File: src/rtl/serial_adder_8bit_if.sv
// Request/result bundle for the bit-serial adder: the master issues start with
// operands, the slave returns busy/done and the registered result.
interface serial_adder_8bit_if #(
    parameter int WIDTH = 8
);
    logic             start;
    logic [WIDTH-1:0] SA_in1;
    logic [WIDTH-1:0] SA_in2;
    logic             SA_cin;
    logic             busy;
    logic             done;
    logic [WIDTH-1:0] SA_sum;
    logic             SA_cout;
    logic             SA_ovf;

    modport master (
        output start, SA_in1, SA_in2, SA_cin,
        input  busy, done, SA_sum, SA_cout, SA_ovf
    );

    modport slave (
        input  start, SA_in1, SA_in2, SA_cin,
        output busy, done, SA_sum, SA_cout, SA_ovf
    );
endinterface

File: src/rtl/serial_adder_8bit.sv
// Bit-serial ripple adder: one bit per cycle LSB first, WIDTH+2 cycles per
// operation including the DONE beat and the IDLE turnaround.
module serial_adder_8bit #(
    parameter int WIDTH = 8
) (
    input logic              clk,
    input logic              rst,
    serial_adder_8bit_if.slave bus
);
    localparam int CW = $clog2(WIDTH) + 1;

    typedef enum logic [1:0] {IDLE, ADD, DONE} state_t;

    state_t           state, state_nx;
    logic [CW-1:0]    cnt;
    logic [WIDTH-1:0] a_sr, b_sr, res_sr, res_nx;
    logic             carry;
    logic             p, g, s, c_nx, last;
    logic [WIDTH-1:0] sum_q;
    logic             cout_q, ovf_q;
    logic             busy, done;

    // One full-adder slice built from the propagate/generate half-adder pair.
    always_comb begin
        p      = a_sr[0] ^ b_sr[0];
        g      = a_sr[0] & b_sr[0];
        s      = p ^ carry;
        c_nx   = g | (p & carry);
        res_nx = {s, res_sr[WIDTH-1:1]};
        last   = (cnt == CW'(WIDTH - 1));
    end

    always_ff @(posedge clk) begin
        if (rst) state <= IDLE;
        else     state <= state_nx;
    end

    always_comb begin
        state_nx = state;
        busy     = 1'b0;
        done     = 1'b0;
        case (state)
            IDLE: if (bus.start) state_nx = ADD;
            ADD: begin
                busy = 1'b1;
                if (last) state_nx = DONE;
            end
            DONE: begin
                busy     = 1'b1;
                done     = 1'b1;
                state_nx = IDLE;
            end
            default: state_nx = IDLE;
        endcase
    end

    always_ff @(posedge clk) begin
        if (rst) begin
            cnt    <= '0;
            a_sr   <= '0;
            b_sr   <= '0;
            res_sr <= '0;
            carry  <= 1'b0;
            sum_q  <= '0;
            cout_q <= 1'b0;
            ovf_q  <= 1'b0;
        end else begin
            case (state)
                IDLE: if (bus.start) begin
                    a_sr   <= bus.SA_in1;
                    b_sr   <= bus.SA_in2;
                    carry  <= bus.SA_cin;
                    res_sr <= '0;
                    cnt    <= '0;
                end
                ADD: begin
                    a_sr   <= a_sr >> 1;
                    b_sr   <= b_sr >> 1;
                    res_sr <= res_nx;
                    carry  <= c_nx;
                    cnt    <= cnt + CW'(1);
                    // Publish on the last bit so results appear as DONE is entered;
                    // carry still holds the carry into the MSB here.
                    if (last) begin
                        sum_q  <= res_nx;
                        cout_q <= c_nx;
                        ovf_q  <= carry ^ c_nx;
                    end
                end
                default: ;
            endcase
        end
    end

    assign bus.busy    = busy;
    assign bus.done    = done;
    assign bus.SA_sum  = sum_q;
    assign bus.SA_cout = cout_q;
    assign bus.SA_ovf  = ovf_q;
endmodule

File: src/flat_wrapper.sv
// flat-port wrapper written by rule: the top's interface ports become plain ports
module serial_adder_8bit_flat 
#(
    parameter int WIDTH = 8
)
  (clk, rst, bus_start, bus_SA_in1, bus_SA_in2, bus_SA_cin, bus_busy, bus_done, bus_SA_sum, bus_SA_cout, bus_SA_ovf);
  serial_adder_8bit_if #(.WIDTH(WIDTH)) bus_i ();
  input logic clk;
  input logic rst;
  input wire logic [$bits(bus_i.start)-1:0] bus_start;
  input wire logic [$bits(bus_i.SA_in1)-1:0] bus_SA_in1;
  input wire logic [$bits(bus_i.SA_in2)-1:0] bus_SA_in2;
  input wire logic [$bits(bus_i.SA_cin)-1:0] bus_SA_cin;
  output wire logic [$bits(bus_i.busy)-1:0] bus_busy;
  output wire logic [$bits(bus_i.done)-1:0] bus_done;
  output wire logic [$bits(bus_i.SA_sum)-1:0] bus_SA_sum;
  output wire logic [$bits(bus_i.SA_cout)-1:0] bus_SA_cout;
  output wire logic [$bits(bus_i.SA_ovf)-1:0] bus_SA_ovf;
  assign bus_i.start = bus_start;
  assign bus_i.SA_in1 = bus_SA_in1;
  assign bus_i.SA_in2 = bus_SA_in2;
  assign bus_i.SA_cin = bus_SA_cin;
  assign bus_busy = bus_i.busy;
  assign bus_done = bus_i.done;
  assign bus_SA_sum = bus_i.SA_sum;
  assign bus_SA_cout = bus_i.SA_cout;
  assign bus_SA_ovf = bus_i.SA_ovf;
  serial_adder_8bit #(.WIDTH(WIDTH)) u_core (.clk(clk), .rst(rst), .bus(bus_i));
endmodule
File: config.mk
export PLATFORM = asap7
export DESIGN_NAME = serial_adder_8bit_flat
export DESIGN_NICKNAME = d
export VERILOG_FILES = /design/src/rtl/serial_adder_8bit_if.sv /design/src/rtl/serial_adder_8bit.sv /design/src/flat_wrapper.sv
export SDC_FILE = /design/constraint.sdc
export NUM_CORES = 1
export LEC_CHECK = 0
export BUFFER_PORTS_ARGS = -buffer_cell BUFx2_ASAP7_75t_R
export CORE_UTILIZATION = 54
export CORNER = TC
export DETAILED_ROUTE_END_ITERATION = 8
export PLACE_DENSITY_LB_ADDON = 0.15
export SYNTH_ARGS = -nofsm -noshare
export SYNTH_HDL_FRONTEND = slang
export SYNTH_SLANG_ARGS = --single-unit
File: constraint.sdc
# times in ps, capacitances in fF
create_clock -name clk -period 641 [get_ports clk]
set_input_delay 192.3 -clock clk [delete_from_list [all_inputs] [get_ports clk]]
set_output_delay 192.3 -clock clk [all_outputs]
set_load 5 [all_outputs]
# == Yosys cells after proc, flatten, opt, wreduce, memory -nomap -nowiden ==
# Cells that the tools add are included.
# classes
bitwise_logic,6
n_mux,15
eq_ne,5
addsub,1
n_reduce_logical,6
# op_table
cell,count
8-bit case mux with 2 select lines,3
8-bit two-way mux,3
4-bit case mux with 2 select lines,1
2-bit AND reduction,3
4-bit by 1-bit adder with 4-bit output (second input constant),1
4-bit by 3-bit == test with 1-bit output (second input constant),1
2-bit two-way mux,2
4-bit two-way mux,1
2-bit case mux with 2 select lines,1
1-bit two-way mux,3
1-bit bitwise XOR,3
1-bit bitwise AND,2
2-bit by 1-bit == test with 1-bit output (second input constant),1
2-bit == test (second input constant),1
2-bit logical NOT,1
2-bit by 1-bit inequality test with 1-bit output (second input constant),1
2-bit inequality test (second input constant),1
1-bit case mux with 2 select lines,1
2-bit nonzero test,1
2-bit OR reduction,1
1-bit OR,1
# totals
word_cells,42
in_bits,20
output_inout_bits,12
regBits,41

# == Longest topological paths before layout ==
# Gate-level depths: netlist (run 1).
# logic_depth
depth_word,4
depth_mapped,6
depth_no_buf,6

# == Least setup slack after synthesis (run 1) ==
# OpenSTA, ideal clock, no wires.
# synth_path
kind,register to output
from,register u_core.state[1]
to,output port bus_busy
setup_slack_ps,284.8
t_arrival_ps,163.9
path_stages_with_launch,4
cell_sequence,DFFHQNx1 BUFx2 BUFx2 XOR2x2
# synth_between
elab_chain_len,3
# synth_lines
element,line,source
"start, declared",serial_adder_8bit.sv:14,"state_t state, state_nx;"
"start signal, assigned",serial_adder_8bit.sv:35,else state <= state_nx;
2-bit == test / 2-bit by 1-bit == test with 1-bit output (equally long branches),serial_adder_8bit.sv:42,case (state)
2-bit OR reduction (no line) *,n/a,
1-bit two-way mux *,serial_adder_8bit.sv:42,
"end, declared",flat_wrapper.sv:14,output wire logic [$bits(bus_i.busy)-1:0] bus_busy;
# Every way passes the cells marked *; elsewhere a longest branch is shown, timed or not.

# == Worst setup path in the final report (run 1) ==
# layout_path
from,register u_core.state[1]
to,output port bus_done
# layout_between
elab_chain_len,2
# layout_lines
element,line,source
2-bit == test,serial_adder_8bit.sv:42,
1-bit two-way mux,serial_adder_8bit.sv:42,
"end, declared",flat_wrapper.sv:15,output wire logic [$bits(bus_i.done)-1:0] bus_done;
# No other way between the ends.

==> results of run 1 <==
-- per-stage QoR --
step                      worst slack (ps)  std cells  utilization [%]
after floorplan                      284.8        200                -
after global placement               232.0        267            59.92
after detailed placement             227.9        267            59.92
after CTS                            178.2        275            61.19
after global routing                 163.6        275            61.19
final                                180.8        275            61.19
-- synth_stat cells (all sizes together) --
master and n:
AO32 7, AO33 1, OR2 1, FA 1, DFFHQN 40, AND3 6, OR4 2, INV 29
BUF 16, OAI21 1, OA211 12, NOR3 1, OR3 3, XOR2 2, AOI221 14, NOR2 6
AND2 8, OA21 23, NAND2 24, AO21 3
-- area by class of cell --
class                      instances  share of cell area, %
clock buffer                       8                  2.063
inverter                          29                  4.223
multi-input combinational        115                  42.90
sequential                        40                  38.39
tap                               52                  4.990
timing repair buffer              31                  7.438
-- metal layers --
metal | global-route usage [%] | routed length [microns]
M7 | 0 | 0
M4 | 3.083 | 38
M5 | 2.793 | 19
M6 | 0 | 0
M3 | 13.89 | 207
M2 | 14.87 | 159
-- cell families (layout without fill, tap and decap cells) --
family                     Yosys count  after routing  share of synthesized area [%]
AOI/OAI and AO/OA                   61             61                          29.11
and+or+nand+nor                     51             51                          16.72
buffers and inverters               45             68                          9.509
DFF                                 40             40                          42.74
xor gates and xnor gates             2              2                          1.175
adders and majority gates            1              1                         0.7479
-- flip-flops by register name, summed over array words and instances (netlist names) --
| register | flops |
|---|---|
| u_core.a_sr | 8 |
| u_core.cnt | 4 |
| u_core.carry | 1 |
| u_core.bus.SA_cout | 1 |
| u_core.b_sr | 8 |
| u_core.bus.SA_ovf | 1 |
| u_core.bus.SA_sum | 8 |
| u_core.state | 2 |
| u_core.res_sr | 7 |
-- worst max-delay path, stage by stage, from the launching register on --
cell and delay [ps]:
DFFHQNx1 119, INVx1 36, AND2x2 30, BUFx2 27
-- path summary, 6_finish.rpt --
path / cells after the start / slack (ps) / startpoint / to
max reg2reg: 3 / 263 / u_core.state[1]$_SDFFE_PP0P_ / u_core.bus.SA_ovf$_SDFFE_PP0P_
max: 3 / 181 / u_core.state[1]$_SDFFE_PP0P_ / bus_done
min reg2reg: 1 / 60 / u_core.b_sr[4]$_SDFFE_PP0P_ / u_core.b_sr[4]$_SDFFE_PP0P_
min: 1 / 60 / u_core.b_sr[4]$_SDFFE_PP0P_ / u_core.b_sr[4]$_SDFFE_PP0P_
-- power groups by stage --
stage	registers [mW]	logic [mW]	clock network (mW)
floorplan	0.0822	0.0167	0
global placement	0.0827	0.0189	0
detailed placement	0.0828	0.0192	0
CTS	0.0796	0.0193	0.0370
global route	0.0798	0.0202	0.0388
finish	0.0796	0.0191	0.0363
==> impl_metrics.toml, run 1 <==
[route]
postRouteAntennaNets = 0
vias_per_cell = 6.258
wl_microns = 423
drc = 0
vias = 1721
drtPass1Iterations = 4
wire_per_inst_microns = 1.538
drt-initial-drc-count = 45

[pwr]
ir_drop_v = 0.0008954
p_clk_share_pct = 26.9
swShare_pct = 26.05
p_switching_mw = 0.03517
p_leak_nw = 24.70
seq_power_share_pct = 58.9
p_total_mw = 0.1350
power_frac_comb_pct = 14.2
power.internal_mw = 0.09982
pwr_density_cell_nw_per_um2 = 4444

[setup_path]
start_kind = "flip-flop"
arrival_ps = 268
critPathCaptureType = "output pin"
required_ps = 449
path_class = "reg -> out"
cp_max_fo = 20

[final_layout]
final_common_cell = "DFFHQNx1"
register_area_sq_um = 11.66
syn2layout_area_growth_pct = 11.32
final_area_sq_um = 30.38
multi_input_area_sq_um = 13.03
final_cell_mix = "40 x DFFHQNx1, 38 x BUFx2, 28 x INVx1, 24 x NAND2x1, 23 x OA21x2"
final_nets = 243
n_antenna_cell = 0
nFillCells = 290
drive_gt1_share_pct = 39.01

[floorplan]
die_width_microns = 9.109
fp-row-count = 26
initial_core_util_pct = 54.96
die_h_microns = 9.109
ios = 32
dieArea_sq_um = 82.97
core_area_sq_um = 49.66

[global_route]
gr-total-overflow = 0
first_global_vias = 1737
gr-usage-all-layers_pct = 7.092
grt_max_degree = 31
grt_pass1_wl_microns = 730

[place]
placed_area_sq_um = 29.76
gp_congestion = 0.5111
place_hpwl_microns = 299.8
portBuffers = 31

[clock_network]
cts_root_buf = "BUFx2"
insertion_delay_ps = 52
clkSinkCount = 40
postCtsSetupBuffers = 0
cts_tree = "built"
htree_levels = 2
clockBufferDepth = 2
cts_hold_buf = 0
post_cts_resized = 0
clk_pin_slew_ps = 34
cts_inserted_buffers = 5

[timing]
finClkSkew_ps = 3.998
period_share_pct = 71.79
worst_pin_slew_ps = 266.9
max_freq_mhz = 2173
drv_slew = 0
min_period_ps = 460.2
hold_viol = 0
holdWs_ps = 60.21
setup_violations = 0
rsz0062_at_grt = "no"
maxSlewHeadroom_pct = 16.61
setup_tns_ps = 0

[outcome]
status = "complete, no violations"

[yosys]
synth_cell_types = 22
yosys_warnings = 1
avgSynthCellArea_sq_um = 0.1365
synth_cells = 200
synth_top_cells_by_area = "DFFHQNx1 43%, AOI221x1 10%, OA21x2 8.6%"
post-synth-top-area-fraction_pct = 42.74
yosys_register_bits = 40
synth_area_sq_um = 27.29
seq_area_frac_synth_pct = 42.74
yosysTopAreaCell = "DFFHQNx1"
synth.net_count = 221

[hold_path]
hold_class = "reg -> reg"

[job]
drv_cap = 0
Power figures use the tool's default switching activity.
==> run 2: changes to the inputs <==
==> constraint.sdc (replaced) <==
# times in ps, capacitances in fF
create_clock -name clk -period 477 [get_ports clk]
set_input_delay 143.1 -clock clk [delete_from_list [all_inputs] [get_ports clk]]
set_output_delay 143.1 -clock clk [all_outputs]
set_load 5 [all_outputs]
==> impl_metrics.toml, run 2 (same netlist as run 1, synthesis figures left out) <==
[outcome]
status = "complete, no violations"

[route]
postRouteAntennaNets = 0
wl_microns = 432
wire_per_inst_microns = 1.554
vias = 1784
drt-initial-drc-count = 69
vias_per_cell = 6.417
drtPass1Iterations = 2
drc = 0

[final_layout]
n_antenna_cell = 0
multi_input_area_sq_um = 13.03
final_nets = 246
syn2layout_area_growth_pct = 13.94
final_util_pct = 62.62
final_cell_mix = "40 x DFFHQNx1, 36 x BUFx2, 28 x INVx1, 24 x NAND2x1, 23 x OA21x2"
register_area_sq_um = 11.66
fin_cells = 278
nFillCells = 276
drive_gt1_share_pct = 39.82
final_common_cell = "DFFHQNx1"

[global_route]
grt_max_degree = 31
grt_pass1_wl_microns = 741
gr-usage-all-layers_pct = 7.106
first_global_vias = 1725
gr-total-overflow = 0

[floorplan]
core_area_sq_um = 49.66
dieArea_sq_um = 82.97
die_width_microns = 9.109
ios = 32
fp-row-count = 26
initial_core_util_pct = 54.96
die_h_microns = 9.109

[pwr]
p_total_mw = 0.2079
pwr_density_cell_nw_per_um2 = 6685
ir_drop_v = 0.001564
p_leak_nw = 25.97

[place]
gp_congestion = 0.5120
portBuffers = 31
dp.cells = 270
dp_slack_ps = 112.9
place_hpwl_microns = 302

[timing]
drv_slew = 0
layout_setup_ws_ps = 84.00
setup_violations = 0
setup_tns_ps = 0
min_period_ps = 393.0
maxSlewHeadroom_pct = 46.42
hold_viol = 0
period_share_pct = 82.39
finClkSkew_ps = 5.495
max_freq_mhz = 2545
rsz0062_at_grt = "no"
worst_pin_slew_ps = 171.5

[hold_path]
hold_class = "reg -> reg"
hold_path_startpoint = "u_core.a_sr[6]$_SDFFE_PP0P_"

[clock_network]
clkSinkCount = 40
post_cts_resized = 0
cts_root_buf = "BUFx2"
cts_hold_buf = 0
htree_levels = 2
clockBufferDepth = 2
cts_inserted_buffers = 5
cts_tree = "built"
postCtsSetupBuffers = 0
clk_pin_slew_ps = 38
insertion_delay_ps = 55

[setup_path]
cp_max_fo = 11
crit_start = "u_core.state[1]$_SDFFE_PP0P_"
arrival_ps = 250
r2r-start = "u_core.cnt[1]$_SDFFE_PP0P_"
start_kind = "flip-flop"
critPathCaptureType = "output pin"
path_class = "reg -> out"
rrSetupSlack_ps = 178
required_ps = 334

[job]
drv_cap = 0
-- run 2: cell types whose count changed in the layout (fill, tap and decap cells not counted), sizes merged --
cell | previous run | this run
INV | 29 | 30
BUF | 39 | 41
-- run 2: layer usage --
metal / part of all wire, % / wire length, microns / GRT usage [%]
M6: 0 / 0 / 0
M7: 0 / 0 / 0
M3: 49 / 210 / 13.49
M2: 39 / 169 / 15.72
M4: 7.6 / 33 / 2.775
M5: 4.4 / 19 / 2.793
-- run 2: path summary, 6_finish.rpt --
| path | depth (start not counted) | end |
|---|---|---|
| worst min-delay path | 1 | u_core.a_sr[6]$_SDFFE_PP0P_ |
| worst max-delay path | 3 | bus_busy |
| worst min register to register | 1 | u_core.a_sr[6]$_SDFFE_PP0P_ |
| worst max register to register | 4 | u_core.bus.SA_ovf$_SDFFE_PP0P_ |
-- run 2: stage by stage --
step,hold WS (ps),instance area [sq um]
finish,59.86,31.10
floorplan,58.17,27.29
global placement,60.64,30.02
detailed placement,61.04,30.02
CTS,60.69,31.10
global route,61.76,31.10
-- run 2: cell type report --
type	instances	area share, %
multi-input cells	115	41.91
flip-flops and latches	40	37.51
repair buffers	34	8.111
well taps	52	4.876
inverters	29	4.126
clock buffers	7	3.235
clock inverters	1	0.2344
-- run 2: power breakdown --
| group | switching [mW] | internal, mW |
|---|---|---|
| clock | 0.0339 | 0.0410 |
| combinational | 0.0139 | 0.0121 |
| sequential | 0.00333 | 0.104 |
-- run 2: critical path, cell delays in order, from the launching register on --
cell	delay (ps)
DFFHQNx1	85
BUFx3	43
XOR2x2	38
BUFx2	27
==> run 3: changes to the inputs <==
--- a/config.mk
+++ b/config.mk
@@ -5,8 +5,9 @@
 export SDC_FILE = /design/constraint.sdc
 export NUM_CORES = 1
 export LEC_CHECK = 0
+export ABC_AREA = 1
 export BUFFER_PORTS_ARGS = -buffer_cell BUFx2_ASAP7_75t_R
-export CORE_UTILIZATION = 54
+export CORE_UTILIZATION = 52
 export CORNER = TC
 export DETAILED_ROUTE_END_ITERATION = 8
 export PLACE_DENSITY_LB_ADDON = 0.15
==> constraint.sdc (replaced) <==
# times in ps, capacitances in fF
create_clock -name clk -period 351 [get_ports clk]
set_input_delay 105.3 -clock clk [delete_from_list [all_inputs] [get_ports clk]]
set_output_delay 105.3 -clock clk [all_outputs]
set_load 5 [all_outputs]
==> impl_metrics.toml, run 3 <==
[timing]
drv_slew = 0
setup_violations = 0
max_freq_mhz = 3047
period_share_pct = 93.49
min_period_ps = 328.2
holdWs_ps = 61.51
setup_tns_ps = 0
hold_viol = 0
rsz0062_at_grt = "no"
worst_pin_slew_ps = 156.3
finClkSkew_ps = 4.815
maxSlewHeadroom_pct = 51.14

[floorplan]
fp-row-count = 28
initial_core_util_pct = 54.29
die_width_microns = 9.834
core_area_sq_um = 58.79
die_h_microns = 9.834
ios = 32
dieArea_sq_um = 96.71

[yosys]
synth_area_sq_um = 31.92
seq_area_frac_synth_pct = 36.55
yosys_warnings = 1
synth.most_common_cell = "AOI21x1"
post-synth-top-area-fraction_pct = 36.55
synth_top_cells_by_area = "DFFHQNx1 37%, AOI21x1 17%, OAI21x1 9.5%"
avgSynthCellArea_sq_um = 0.1324
synthTopCellsByCount = "46 x AOI21x1, 43 x INVx1, 40 x DFFHQNx1"
async_reset_ff_share_pct = 0
yosysTopAreaCell = "DFFHQNx1"
synth.net_count = 262
synth_cell_types = 28
ys.flop_type = "DFFHQNx1"
yosys_register_bits = 40
synth_cells = 241

[setup_path]
worstReg2RegEnd = "u_core.cnt[0]$_SDFFE_PP0P_"
arrival_ps = 223
start_kind = "flip-flop"
rrSetupSlack_ps = 79
slowest_delay_ps = 75
path_cells = "INVx3 > NOR2x1 > OR2x2 > BUFx2"
crit_buf_inv = 2
path_delay_family = "flip-flops"
worst_r2r_path_depth = 5
cp_max_fo = 6
crit_path_top_delay_cell = "DFFHQNx1"
critPathCaptureType = "output pin"
r2r-start = "u_core.state[1]$_SDFFE_PP0P_"
required_ps = 246
path_class = "reg -> out"

[final_layout]
n_antenna_cell = 0
syn2layout_area_growth_pct = 8.313
nFillCells = 325
final_nets = 288
fin_cells = 323
final_common_cell = "AOI21x1"
final_cell_mix = "46 x AOI21x1, 43 x INVx1, 40 x DFFHQNx1, 36 x BUFx2, 26 x OAI21x1"
drive_gt1_share_pct = 20.60

[clock_network]
cts_hold_buf = 0
clk_pin_slew_ps = 37
cts_tree = "built"
postCtsSetupBuffers = 0
clkSinkCount = 40
insertion_delay_ps = 54
cts_root_buf = "BUFx2"
post_cts_resized = 0
htree_levels = 2
clockBufferDepth = 2
cts_inserted_buffers = 5

[pwr]
ir_drop_v = 0.002143
p_leak_nw = 26.46
p_total_mw = 0.2539
pwr_density_cell_nw_per_um2 = 7344

[place]
place_hpwl_microns = 318.9
dp.cells = 316
portBuffers = 31
gp_congestion = 0.5095

[route]
wire_per_inst_microns = 1.406
vias = 1923
drtPass1Iterations = 3
drc = 0
vias_per_cell = 5.954
postRouteAntennaNets = 0
wl_microns = 454
drt-initial-drc-count = 18

[hold_path]
hold_path_startpoint = "u_core.bus.SA_ovf$_SDFFE_PP0P_"
hold_path_end = "u_core.bus.SA_ovf$_SDFFE_PP0P_"
whs_path_depth = 3
hold_class = "reg -> reg"

[job]
drv_cap = 0

[global_route]
gr-total-overflow = 0
grt_pass1_wl_microns = 799
first_global_vias = 1899
gr-usage-all-layers_pct = 6.260
grt_max_degree = 37

[outcome]
status = "complete, no violations"
-- run 3: worst max-delay path by stage --
stage	startpoint	end	slack, ps	cells past startpoint
floorplan	u_core.state[1]$_SDFFE_PP0P_	bus_busy	57	4
global placement	bus_start	u_core.b_sr[3]$_SDFFE_PP0P_	70	6
detailed placement	bus_start	u_core.b_sr[5]$_SDFFE_PP0P_	69	6
CTS	u_core.state[0]$_SDFFE_PP0P_	bus_busy	20	4
global route	u_core.state[0]$_SDFFE_PP0P_	bus_busy	12	4
finish	u_core.state[0]$_SDFFE_PP0P_	bus_busy	23	4
-- run 3: cells by family after synthesis --
| family | after synthesis | synth area share [%] |
|---|---|---|
| buffers and inverters | 61 | 13.02 |
| AOI/OAI and AO/OA | 84 | 31.34 |
| DFF | 40 | 36.55 |
| xor gates and xnor gates | 2 | 1.005 |
| and+or+nand+nor | 53 | 17.45 |
| adders and majority gates | 1 | 0.6396 |
-- run 3: final cells by class --
cell class / instances / area, sq um / share of cell area, %
Clock inverter: 2 / 0.1458 / 0.4218
Tap cell: 56 / 1.633 / 4.724
Timing Repair Buffer: 34 / 2.581 / 7.465
Inverter: 46 / 2.085 / 6.031
Sequential cell: 40 / 11.66 / 33.74
Clock buffer: 5 / 0.3645 / 1.054
Multi-Input combinational cell: 140 / 16.10 / 46.56
-- run 3: power by group --
| part | leakage [nW] | total [mW] | switching, mW | internal, mW |
|---|---|---|---|---|
| clock network | 0.495 | 0.0608 | 0.0438 | 0.0170 |
| logic | 17.1 | 0.0499 | 0.0338 | 0.0161 |
| registers | 8.90 | 0.143 | 0.00232 | 0.141 |
-- run 3: metrics by stage --
stage	worst slack, ps	area (sq um)	util (%)
6_report	22.84	34.57	58.80
5_1_grt	12.03	34.57	58.80
4_1_cts	20.22	34.57	58.80
3_5_place_dp	69.41	34.06	57.94
3_3_place_gp	69.82	34.06	57.94
2_1_floorplan	57.26	31.92	-
-- run 3: worst reg2reg max path: cells and delay by family, from the launching register on --
| kind | cells | stage delay, ps |
|---|---|---|
| buffers and inverters | 2 | 88 |
| DFF | 1 | 82 |
| AOI/OAI and AO/OA | 2 | 79 |
| and+or+nand+nor | 1 | 13 |
-- run 3: metal layers --
metal	up-vias	wire length [microns]	GRT usage, %
M7	-	0	0
M2	1010	189	14.15
M4	23	33	2.372
M3	72	211	11.88
M1	818	-	-
M5	0	19	2.255
M6	0	0	0
